## config.mk

```make
export PLATFORM = ihp-sg13g2
export DESIGN_NAME = wb_pipe_stage
export DESIGN_NICKNAME = d
export VERILOG_FILES = /design/src/rtl/pipe_pkg.sv /design/src/rtl/wb_pipe_stage.sv
export SDC_FILE = /design/constraint.sdc
export NUM_CORES = 1
export LEC_CHECK = 0
export ABC_CLOCK_PERIOD_IN_PS = 12100
export BUFFER_PORTS_ARGS = -buffer_cell sg13g2_buf_2
export CAP_MARGIN = 40
export CORE_UTILIZATION = 60
export DETAILED_ROUTE_END_ITERATION = 10
export PLACE_DENSITY = 0.95
export SLEW_MARGIN = 10
export SYNTH_ARGS = -nofsm -noshare
export SYNTH_HDL_FRONTEND = slang
export SYNTH_SLANG_ARGS = --single-unit
```

## constraint.sdc

```tcl
create_clock -name CLK -period 12.1 [get_ports CLK]
set_input_delay 1.21 -clock CLK [delete_from_list [all_inputs] [get_ports CLK]]
set_output_delay 1.21 -clock CLK [all_outputs]
set_load 0.05 [all_outputs]
```

## src/rtl/pipe_pkg.sv

```systemverilog
// Shared definitions for the generic pipeline stage registers: state encoding,
// default register-index width and the hard-wired zero register index.
package pipe_pkg;

    localparam logic [1:0] ST_EMPTY = 2'd0;
    localparam logic [1:0] ST_ONE   = 2'd1;
    localparam logic [1:0] ST_TWO   = 2'd2;

    localparam int RD_W_DEF = 5;
    localparam int X0_IDX   = 0;

    // The encoding equals the number of held entries, so occupancy is the state itself.
    typedef enum logic [1:0] {
        S_EMPTY = ST_EMPTY,
        S_ONE   = ST_ONE,
        S_TWO   = ST_TWO
    } state_t;

endpackage

```

## src/rtl/wb_pipe_stage.sv

```systemverilog
// Pipeline stage register with valid/ready handshake, optional skid entry,
// flush, and a write-enable guard that never lets x0 be written.
module wb_pipe_stage
    import pipe_pkg::*;
#(
    parameter int WIDTH     = 32,
    parameter int PAYLOAD_W = 3*WIDTH+2,
    parameter int RD_W      = RD_W_DEF,
    parameter int SKID      = 1
) (
    input  logic                 CLK,
    input  logic                 RST,
    input  logic                 in_valid,
    output logic                 in_ready,
    input  logic [PAYLOAD_W-1:0] in_payload,
    input  logic [RD_W-1:0]      in_rd,
    input  logic                 in_regwrite,
    input  logic                 flush,
    output logic                 out_valid,
    input  logic                 out_ready,
    output logic [PAYLOAD_W-1:0] out_payload,
    output logic [RD_W-1:0]      out_rd,
    output logic                 out_regwrite,
    output logic [1:0]           occupancy
);

    typedef struct packed {
        logic [PAYLOAD_W-1:0] payload;
        logic [RD_W-1:0]      rd;
        logic                 rw;
    } entry_t;

    state_t state, state_nxt;
    entry_t in_ent, head_q, head_d, skid_q;
    logic   in_fire, out_fire;
    logic   head_load, head_from_skid, skid_load;

    assign in_ent   = '{payload: in_payload, rd: in_rd, rw: in_regwrite};
    assign out_valid = (state != S_EMPTY);
    assign in_fire   = in_valid & in_ready;
    assign out_fire  = out_valid & out_ready;

    // With a skid entry in_ready is a pure state decode, cutting the out_ready path.
    assign in_ready = (SKID != 0) ? (state != S_TWO)
                                  : ((state == S_EMPTY) | out_ready);

    always_ff @(posedge CLK or posedge RST) begin
        if (RST) state <= S_EMPTY;
        else     state <= state_nxt;
    end

    always_comb begin
        // NOTE: every output of this block gets a default first, so no path can infer a latch.
        state_nxt      = state;
        head_load      = 1'b0;
        head_from_skid = 1'b0;
        skid_load      = 1'b0;
        if (flush) begin
            state_nxt = S_EMPTY;
        end else begin
            case (state)
                S_EMPTY: begin
                    if (in_fire) begin
                        head_load = 1'b1;
                        state_nxt = S_ONE;
                    end
                end
                S_ONE: begin
                    if (in_fire && (out_fire || SKID == 0)) begin
                        head_load = 1'b1;
                    end else if (in_fire) begin
                        skid_load = 1'b1;
                        state_nxt = S_TWO;
                    end else if (out_fire) begin
                        state_nxt = S_EMPTY;
                    end
                end
                S_TWO: begin
                    if (out_fire) begin
                        head_load      = 1'b1;
                        head_from_skid = 1'b1;
                        state_nxt      = S_ONE;
                    end
                end
                default: state_nxt = S_EMPTY;
            endcase
        end
    end

    assign head_d = head_from_skid ? skid_q : in_ent;

    // NOTE: data registers are reset too, so out_payload is never X after reset.
    always_ff @(posedge CLK or posedge RST) begin
        if (RST)            head_q <= '0;
        else if (head_load) head_q <= head_d;
    end

    generate
        if (SKID != 0) begin : g_skid
            always_ff @(posedge CLK or posedge RST) begin
                if (RST)            skid_q <= '0;
                else if (skid_load) skid_q <= in_ent;
            end
        end else begin : g_noskid
            assign skid_q = '0;
        end
    endgenerate

    assign out_payload  = head_q.payload;
    assign out_rd       = head_q.rd;
    assign out_regwrite = out_valid & head_q.rw & (head_q.rd != RD_W'(X0_IDX));
    assign occupancy    = state;

endmodule

```

==> impl_metrics.env, run 1 <==
export IMPL_status="finished, final reports clean"
export IMPL_setup_violations=0
export IMPL_core_um2=29500
export IMPL_taps=0
export IMPL_ys_seq_area_share_pct=56.8
export IMPL_start_util_pct=61.4
export IMPL_period_share_pct=24.1
export IMPL_grt_usage_pct=8.78
export IMPL_skew_ns=0.00661
export IMPL_drc=0
export IMPL_worst_ir_drop_vdd_v=0.00227
export IMPL_synth_common_cells="mux2_1 (308), dfrbpq_1 (210), buf_1 (103), buf_8 (21), buf_16 (15)"
export IMPL_yosys_area_top_type="dfrbpq_1"
export IMPL_placed_area_um2=18700
export IMPL_numCtsBuffers=32
export IMPL_rsz0062_at_grt="false"
export IMPL_fin_crit_ns=2.92
export IMPL_worstMarginPinSlew_ns=0.431
export IMPL_max_freq_mhz=343
export IMPL_h_tree_depth=2
export IMPL_cts_tree="done"
export IMPL_hp_class="register to register"
export IMPL_tns_ns=0
export IMPL_dp_hpwl_mm=23.0
export IMPL_drive_gt1_share_pct=29.4
export IMPL_worstSetupEndpointType="register"
export IMPL_drv_fanout=0
export IMPL_cts_root_buf="buf_8"
export IMPL_syn_inst=684
export IMPL_ys_ff_latch=210
export IMPL_syn_to_final_growth_pct=11.4
export IMPL_yosysMostFrequentCell="mux2_1"
export IMPL_ant_nets=0
export IMPL_wl_mm=29.4
export IMPL_rows=45
export IMPL_finalNonFillerCells=877
export IMPL_hold_ws_ns=0.313
export IMPL_vias_per_cell=6.17
export IMPL_port_buffers=216
export IMPL_netlist_top_cells_area="dfrbpq_1 (57%), mux2_1 (31%), buf_1 (4.1%), buf_16 (3.8%), buf_8 (2.7%)"
export IMPL_ys_warn_count=1
export IMPL_criticalPathCategory="primary input to register"
export IMPL_critPathLaunchType="primary input"
export IMPL_path_clk_slew_ns=0.03
export IMPL_grt_pass1_wl_mm=44.6
export IMPL_p_sw_mw=0.440
export IMPL_power_density_nw_per_um2=105
export IMPL_dieHeight_um=209
export IMPL_chipWidth_um=209
export IMPL_grt_max_degree=9
export IMPL_pin_count=217
export IMPL_seq_power_share_pct=57.4
export IMPL_grt_pass1_vias=6125
export IMPL_cts_setup_buffers=0
export IMPL_yosysUniqueCellTypes=20
export IMPL_p_int_mw=1.68
export IMPL_postCtsHoldBufs=0
export IMPL_hold_violations=0
export IMPL_dpl_cell_count=843
export IMPL_drv_slew=0
export IMPL_firstDrtPassIters=4
export IMPL_postLayoutCellArea_um2=20200
export IMPL_cp_required_ns=12.27
export IMPL_cts_path_max_buffers=3
export IMPL_pwr_share_clk_pct=26.7
export IMPL_drt_iter0_markers=211
export IMPL_cts_resized_gates=0
export IMPL_leakagePower_nw=772
export IMPL_syn_nets=793
export IMPL_routed_via_count=5414
export IMPL_gp_congestion=0.575
export IMPL_insertion_delay_ns=0.29
export IMPL_combPwrFrac_pct=15.9
export IMPL_cap_violations=0
export IMPL_fin_nets=986
export IMPL_post_drt_wl_per_cell_um=33.5
export IMPL_avgSynthCellArea_um2=26.5
export IMPL_grt_overflow=0
export IMPL_power_mw=2.12
export IMPL_ys_flop_type="dfrbpq_1"
export IMPL_worstPathArrival_ns=3.09
export IMPL_antennaDiodeCount=0
export IMPL_relSlewSlack_pct=82.8
export IMPL_grt_antenna_before_repair=0
export IMPL_die_area_um2=43500
export IMPL_synth_top_area_share_pct=56.8
export IMPL_switching_share_pct=20.8
export IMPL_syn_area_um2=18100
export IMPL_clock_sinks=210
export IMPL_path_max_fanout=8
path summary, 6_finish.rpt:
| path | from | to | slack, ns | cells past startpoint |
|---|---|---|---|---|
| min in group asynchronous | RST | skid_q[32]$_DFFE_PP0P_ | 1.29 | 2 |
| worst max-delay path | out_ready | out_payload[14]$_DFFE_PP0P_ | 9.18 | 10 |
| worst min register to register | out_payload[77]$_DFFE_PP0P_ | out_payload[77]$_DFFE_PP0P_ | 0.31 | 1 |
| worst max register to register | occupancy[0]$_DFFE_PP0P_ | out_payload[14]$_DFFE_PP0P_ | 9.87 | 9 |
| max in group asynchronous | RST | out_payload[65]$_DFFE_PP0P_ | 9.60 | 8 |
| worst min-delay path | out_payload[77]$_DFFE_PP0P_ | out_payload[77]$_DFFE_PP0P_ | 0.31 | 1 |
metal layers:
metal	share of wire [%]	vias up	routed length (um)	track usage, %
Metal3	45	48	13200	14.2
Metal5	0	-	0	0
Metal2	53	2509	15700	21.6
Metal1	-	2857	-	-
Metal4	1.4	0	418	0.0818
power groups by stage:
| stage | logic, mW | clock network, mW | registers, mW |
|---|---|---|---|
| final | 0.336 | 0.566 | 1.22 |
| after detailed placement | 0.337 | 0 | 1.22 |
| after floorplan | 0.286 | 0 | 1.21 |
| after global placement | 0.329 | 0 | 1.22 |
| after global routing | 0.354 | 0.594 | 1.23 |
| after CTS | 0.338 | 0.571 | 1.22 |
flip-flops by register name, indices dropped and copies added, names as in the netlist:
register and flops:
skid_q 104, out_payload 98, out_rd 5, occupancy 2, head_q 1
critical path: stages:
cell    delay (ns)
buf_2         0.08
inv_1         0.06
nor3_2        0.20
buf_1         0.21
buf_1         0.22
buf_1         0.25
buf_1         0.26
buf_1         0.26
mux2_1        0.22
mux2_1        0.11
placed cells by master (no fill, tap or decap):
cell type | synthesis | routed
nor2b_2 | 1 | 1
a22oi_1 | 1 | 1
buf_2 | 0 | 216
dfrbpq_1 | 210 | 210
or2_1 | 2 | 2
buf_16 | 15 | 29
buf_1 | 103 | 82
and3_1 | 1 | 1
nor2_1 | 3 | 3
nand2b_1 | 4 | 4
nand2_1 | 2 | 2
o21ai_1 | 1 | 1
a21oi_1 | 2 | 2
nor4_1 | 1 | 1
nor3_2 | 1 | 1
a21o_2 | 1 | 1
mux2_2 | 4 | 4
inv_1 | 2 | 2
buf_8 | 21 | 5
mux2_1 | 308 | 308
nand2b_2 | 1 | 1
through the flow:
| step | setup slack, ns | util (%) |
|---|---|---|
| global placement | 9.00 | 63.6 |
| detailed placement | 8.89 | 63.6 |
| floorplan | 7.12 | - |
| global route | 9.09 | 68.4 |
| finish | 9.18 | 68.4 |
| CTS | 9.19 | 68.4 |
cell type report:
type	instances	area [um2]
clock buffer	34	1430
fill	1172	9310
inverter	2	10.9
multi-input combinational	333	5880
sequential	210	10300
timing repair buffer	298	2550
cell families after synthesis:
group	Yosys count	share of synthesized area [%]
buf+inv	141	10.7
flops	210	56.8
compound gates	5	0.290
simple gates	16	0.872
mux	312	31.3
Power figures use the tool's default switching activity.
==> run 2: changes to the inputs <==
ABC_CLOCK_PERIOD_IN_PS = 2910   (was 12100)
CORE_UTILIZATION = 55   (was 60)
PLACE_DENSITY = 0.89   (was 0.95)
clock period = 2.91 ns   (was 12.1 ns; I/O delays follow)
==> impl_metrics.env, run 2 (synthesized netlist as in run 1, its figures left out) <==
export IMPL_r2r_end="out_payload[30]$_DFFE_PP0P_"
export IMPL_antennaDiodeCount=0
export IMPL_switching_share_pct=20.8
export IMPL_cts_root_buf="buf_8"
export IMPL_port_buffers=216
export IMPL_post_drt_wl_per_cell_um=33.4
export IMPL_placed_area_um2=18800
export IMPL_seq_power_share_pct=57.3
export IMPL_insertion_delay_ns=0.30
export IMPL_cap_violations=0
export IMPL_fin_util_pct=63.0
export IMPL_hp_class="primary input to register"
export IMPL_drv_slew=0
export IMPL_cts_tree="done"
export IMPL_grt_usage_pct=8.17
export IMPL_holdPathEnd="occupancy[0]$_DFFE_PP0P_"
export IMPL_slowest_delay_ns=0.28
export IMPL_grt_overflow=0
export IMPL_core_um2=32100
export IMPL_max_freq_mhz=563
export IMPL_cts_path_max_buffers=3
export IMPL_rows=47
export IMPL_critPathLaunchType="register"
export IMPL_grt_pass1_wl_mm=44.8
export IMPL_p_sw_mw=1.84
export IMPL_p_int_mw=6.98
export IMPL_cts_setup_buffers=0
export IMPL_worst_ir_drop_vdd_v=0.00466
export IMPL_drive_gt1_share_pct=30.0
export IMPL_gp_congestion=0.559
export IMPL_combPwrFrac_pct=15.9
export IMPL_mostFrequentLayoutCells="mux2_1 (308), buf_2 (221), dfrbpq_1 (210)"
export IMPL_grt_antenna_before_repair=0
export IMPL_leakagePower_nw=926
export IMPL_min_path_cells=2
export IMPL_cts_resized_gates=0
export IMPL_drt_iter0_markers=187
export IMPL_dp_hpwl_mm=23.3
export IMPL_setup_violations=0
export IMPL_status="finished, final reports clean"
export IMPL_fin_crit_ns=1.77
export IMPL_start_util_pct=56.3
export IMPL_syn_to_final_growth_pct=12.0
export IMPL_largest_reg_flops=104
export IMPL_seq_area_um2=10300
export IMPL_drv_fanout=0
export IMPL_path_max_fanout=8
export IMPL_power_mw=8.82
export IMPL_postCtsHoldBufs=0
export IMPL_numCtsBuffers=32
export IMPL_clock_sinks=210
export IMPL_pwr_share_clk_pct=26.8
export IMPL_ff2ff_path_depth=7
export IMPL_worstPathArrival_ns=1.95
export IMPL_cp_slowest_cell="nor3_2"
export IMPL_die_area_um2=46800
export IMPL_regMostFlops="skid_q"
export IMPL_vias_per_cell=5.99
export IMPL_cp_required_ns=3.08
export IMPL_path_cells="nand2b_2 > nor3_2 > buf_1 > buf_1 > buf_1 > mux2_1 > mux2_1"
export IMPL_worstMarginPinSlew_ns=0.443
export IMPL_skew_ns=0.00634
export IMPL_power_density_nw_per_um2=435
export IMPL_firstDrtPassIters=4
export IMPL_grt_pass1_vias=6093
export IMPL_routed_wl_metal4_um=135
export IMPL_chipWidth_um=216
export IMPL_drc=0
export IMPL_rrSetupSlack_ns=1.14
export IMPL_fill_cells=1406
export IMPL_postLayoutCellArea_um2=20300
export IMPL_fin_nets=995
export IMPL_taps=0
export IMPL_criticalPathCategory="register to register"
export IMPL_pin_count=217
export IMPL_hold_violations=0
export IMPL_routed_via_count=5309
export IMPL_wl_mm=29.6
export IMPL_min_from="flush"
export IMPL_worst_path_most_repeated_cell="buf_1"
export IMPL_rsz0062_at_grt="false"
export IMPL_tns_ns=0
export IMPL_ant_nets=0
export IMPL_worstSetupEndpointType="register"
export IMPL_dieHeight_um=216
export IMPL_h_tree_depth=2
export IMPL_timing_rr_start="occupancy[0]$_DFFE_PP0P_"
export IMPL_layout_cells_most_common="mux2_1"
export IMPL_relSlewSlack_pct=82.3
export IMPL_period_share_pct=61.0
export IMPL_wl_metal2_mm=15.8
export IMPL_grt_max_degree=9
export IMPL_multi_input_area_um2=5880
export IMPL_dr_wl_metal3_mm=13.6
export IMPL_path_clk_slew_ns=0.03
[run 2: worst max path at each step]
stage                              from                           to  slack, ns  depth (start not counted)
2_1_floorplan                       RST        head_q[0]$_DFFE_PP0P_       0.61                          1
3_3_place_gp                   in_valid   out_payload[0]$_DFFE_PP0P_       1.11                          7
3_5_place_dp                   in_valid  out_payload[16]$_DFFE_PP0P_       0.98                          7
4_1_cts        occupancy[0]$_DFFE_PP0P_  out_payload[30]$_DFFE_PP0P_       1.11                          7
5_1_grt        occupancy[0]$_DFFE_PP0P_  out_payload[30]$_DFFE_PP0P_       0.99                          7
6_report       occupancy[0]$_DFFE_PP0P_  out_payload[30]$_DFFE_PP0P_       1.14                          7
[run 2: worst max-delay path, delay by kind of cell, from the launching register on]
kind | cells | cell delay [ns]
and+or+nand+nor | 2 | 0.44
DFF | 1 | 0.23
muxes | 2 | 0.34
buffers and inverters | 3 | 0.65
[run 2: cell type report]
cell class | instances | area share (%)
Sequential cell | 210 | 50.8
Multi-Input combinational cell | 333 | 29.0
Timing Repair Buffer | 307 | 13.1
Clock buffer | 34 | 7.07
Inverter | 2 | 0.0627
[run 2: per-stage QoR]
stage	hold slack, ns	instances	setup WS, ns
5_1_grt	0.139	886	0.995
2_1_floorplan	0.297	684	0.606
3_5_place_dp	0.309	852	0.982
3_3_place_gp	0.308	852	1.11
4_1_cts	0.140	886	1.11
6_report	0.159	886	1.14
[run 2: routing by layer]
| metal | up-vias | global-route usage, % | part of all wire (%) |
|---|---|---|---|
| Metal1 | 2884 | - | - |
| Metal2 | 2397 | 19.6 | 53 |
| Metal3 | 28 | 13.7 | 46 |
| Metal4 | 0 | 0 | 0.46 |
| Metal5 | - | 0 | 0 |
[run 2: power groups by stage]
stage / clock network [mW] / registers [mW] / logic [mW]
final: 2.36 / 5.05 / 1.40
after global routing: 2.48 / 5.10 / 1.48
after CTS: 2.38 / 5.06 / 1.42
after detailed placement: 0 / 5.07 / 1.41
after global placement: 0 / 5.06 / 1.39
after floorplan: 0 / 4.99 / 1.19
==> run 3: changes to the inputs <==
ABC_CLOCK_PERIOD_IN_PS = 1700   (was 2910)
clock period = 1.7 ns   (was 2.91 ns; I/O delays follow)
==> impl_metrics.env, run 3 (synthesized netlist as in run 1, its figures left out) <==
export IMPL_vias_per_cell=6.06
export IMPL_dp_hpwl_mm=23.2
export IMPL_fill_cells=1427
export IMPL_start_util_pct=56.3
export IMPL_port_buffers=216
export IMPL_cap_violations=0
export IMPL_worstPathArrival_ns=1.19
export IMPL_switching_share_pct=20.9
export IMPL_power_density_nw_per_um2=739
export IMPL_numCtsBuffers=32
export IMPL_busiest_layer="Metal2"
export IMPL_grt_overflow=0
export IMPL_worstMarginPinSlew_ns=0.253
export IMPL_regMostFlops="skid_q"
export IMPL_gp_congestion=0.560
export IMPL_worst_ir_drop_vdd_v=0.00643
export IMPL_pwr_share_clk_pct=26.8
export IMPL_clock_sinks=210
export IMPL_hold_violations=0
export IMPL_h_tree_depth=2
export IMPL_skew_ns=0.00650
export IMPL_drive_gt1_share_pct=32.4
export IMPL_hold_ws_ns=0.0411
export IMPL_setup_violations=0
export IMPL_max_freq_mhz=737
export IMPL_ant_nets=0
export IMPL_hp_class="primary input to register"
export IMPL_grt_util_metal4_pct=0.0373
export IMPL_p_int_mw=12.0
export IMPL_mostFrequentLayoutCells="mux2_1 (308), buf_2 (238), dfrbpq_1 (210)"
export IMPL_placed_area_um2=19000
export IMPL_grt_pass1_wl_mm=44.9
export IMPL_pin_count=217
export IMPL_p_sw_mw=3.15
export IMPL_cts_tree="done"
export IMPL_dieHeight_um=216
export IMPL_rows=47
export IMPL_grt_usage_pct=8.15
export IMPL_use_metal2_pct=19.6
export IMPL_cts_resized_gates=0
export IMPL_die_area_um2=46800
export IMPL_rrSetupSlack_ns=0.35
export IMPL_path_clk_slew_ns=0.03
export IMPL_combPwrFrac_pct=15.9
export IMPL_layout_cells_most_common="mux2_1"
export IMPL_firstDrtPassIters=4
export IMPL_rsz0062_at_grt="false"
export IMPL_postLayoutCellArea_um2=20400
export IMPL_chipWidth_um=216
export IMPL_drv_slew=0
export IMPL_drc=0
export IMPL_post_drt_wl_per_cell_um=33.0
export IMPL_path_max_fanout=3
export IMPL_postCtsHoldBufs=0
export IMPL_wl_mm=29.5
export IMPL_drv_fanout=0
export IMPL_syn_to_final_growth_pct=12.9
export IMPL_cts_root_buf="buf_8"
export IMPL_insertion_delay_ns=0.30
export IMPL_routed_via_count=5402
export IMPL_criticalPathCategory="register to primary output"
export IMPL_status="finished, final reports clean"
export IMPL_grt_pass1_vias=6160
export IMPL_grt_max_degree=9
export IMPL_fin_nets=1001
export IMPL_drt_iter0_markers=192
export IMPL_grt_antenna_before_repair=0
export IMPL_core_um2=32100
export IMPL_critPathLaunchType="register"
export IMPL_antennaDiodeCount=0
export IMPL_finalNonFillerCells=892
export IMPL_fin_crit_ns=1.36
export IMPL_setup_ws_ns=0.343
export IMPL_cp_required_ns=1.53
export IMPL_dpl_cell_count=858
export IMPL_leakagePower_nw=914
export IMPL_worstSetupEndpointType="primary output"
export IMPL_cts_setup_buffers=0
export IMPL_relSlewSlack_pct=89.9
export IMPL_seq_power_share_pct=57.3
export IMPL_period_share_pct=79.8
export IMPL_taps=0
export IMPL_cts_path_max_buffers=3
export IMPL_dp_slack_ns=0.329
export IMPL_tns_ns=0
export IMPL_grtUsagemetal3_pct=13.6
export IMPL_largest_reg_flops=104
## run 3: changes by cell type in the layout (fill, tap and decap cells not counted)
cell | before | now
inv_4 | 0 | 1
buf_8 | 6 | 11
inv_2 | 1 | 0
buf_4 | 1 | 2
buf_2 | 221 | 238
buf_1 | 84 | 67
## run 3: path summary, 6_finish.rpt
path / startpoint / to / depth (start not counted)
min in group asynchronous: RST / out_payload[26]$_DFFE_PP0P_ / 3
max in group asynchronous: RST / skid_q[86]$_DFFE_PP0P_ / 5
worst max register to register: occupancy[0]$_DFFE_PP0P_ / out_payload[20]$_DFFE_PP0P_ / 7
worst min-delay path: flush / occupancy[0]$_DFFE_PP0P_ / 2
worst max-delay path: out_rd[1]$_DFFE_PP0P_ / out_regwrite / 4
worst min register to register: out_payload[12]$_DFFE_PP0P_ / out_payload[12]$_DFFE_PP0P_ / 1
## run 3: per-layer routing
| layer | wire length [um] | up-vias |
|---|---|---|
| Metal5 | 0 | - |
| Metal4 | 86 | 0 |
| Metal3 | 13600 | 25 |
| Metal2 | 15800 | 2483 |
| Metal1 | - | 2894 |
## run 3: final cells by class
type,count,area [um2],share of cell area (%)
Multi-Input combinational cell,333,5880,28.8
Inverter,2,16.3,0.0799
Sequential cell,210,10300,50.4
Timing Repair Buffer,313,2820,13.8
Clock buffer,34,1430,7.02
## run 3: stage by stage
| stage | utilization (%) | power [mW] |
|---|---|---|
| floorplan | - | 10.6 |
| detailed placement | 59.1 | 11.1 |
| finish | 63.6 | 15.1 |
| CTS | 63.6 | 15.2 |
| global placement | 59.1 | 11.0 |
| global route | 63.6 | 15.5 |
## run 3: power groups by stage
stage	clock network [mW]	registers (mW)	logic, mW
6_report	4.05	8.65	2.41
5_1_grt	4.27	8.75	2.53
4_1_cts	4.09	8.66	2.43
3_5_place_dp	0	8.69	2.42
3_3_place_gp	0	8.67	2.37
2_1_floorplan	0	8.52	2.04
## run 3: critical path, cell delays in order (launching register included)
cell	delay [ns]
dfrbpq_1	0.19
nor4_1	0.26
nand2b_1	0.16
and3_1	0.14
buf_2	0.14
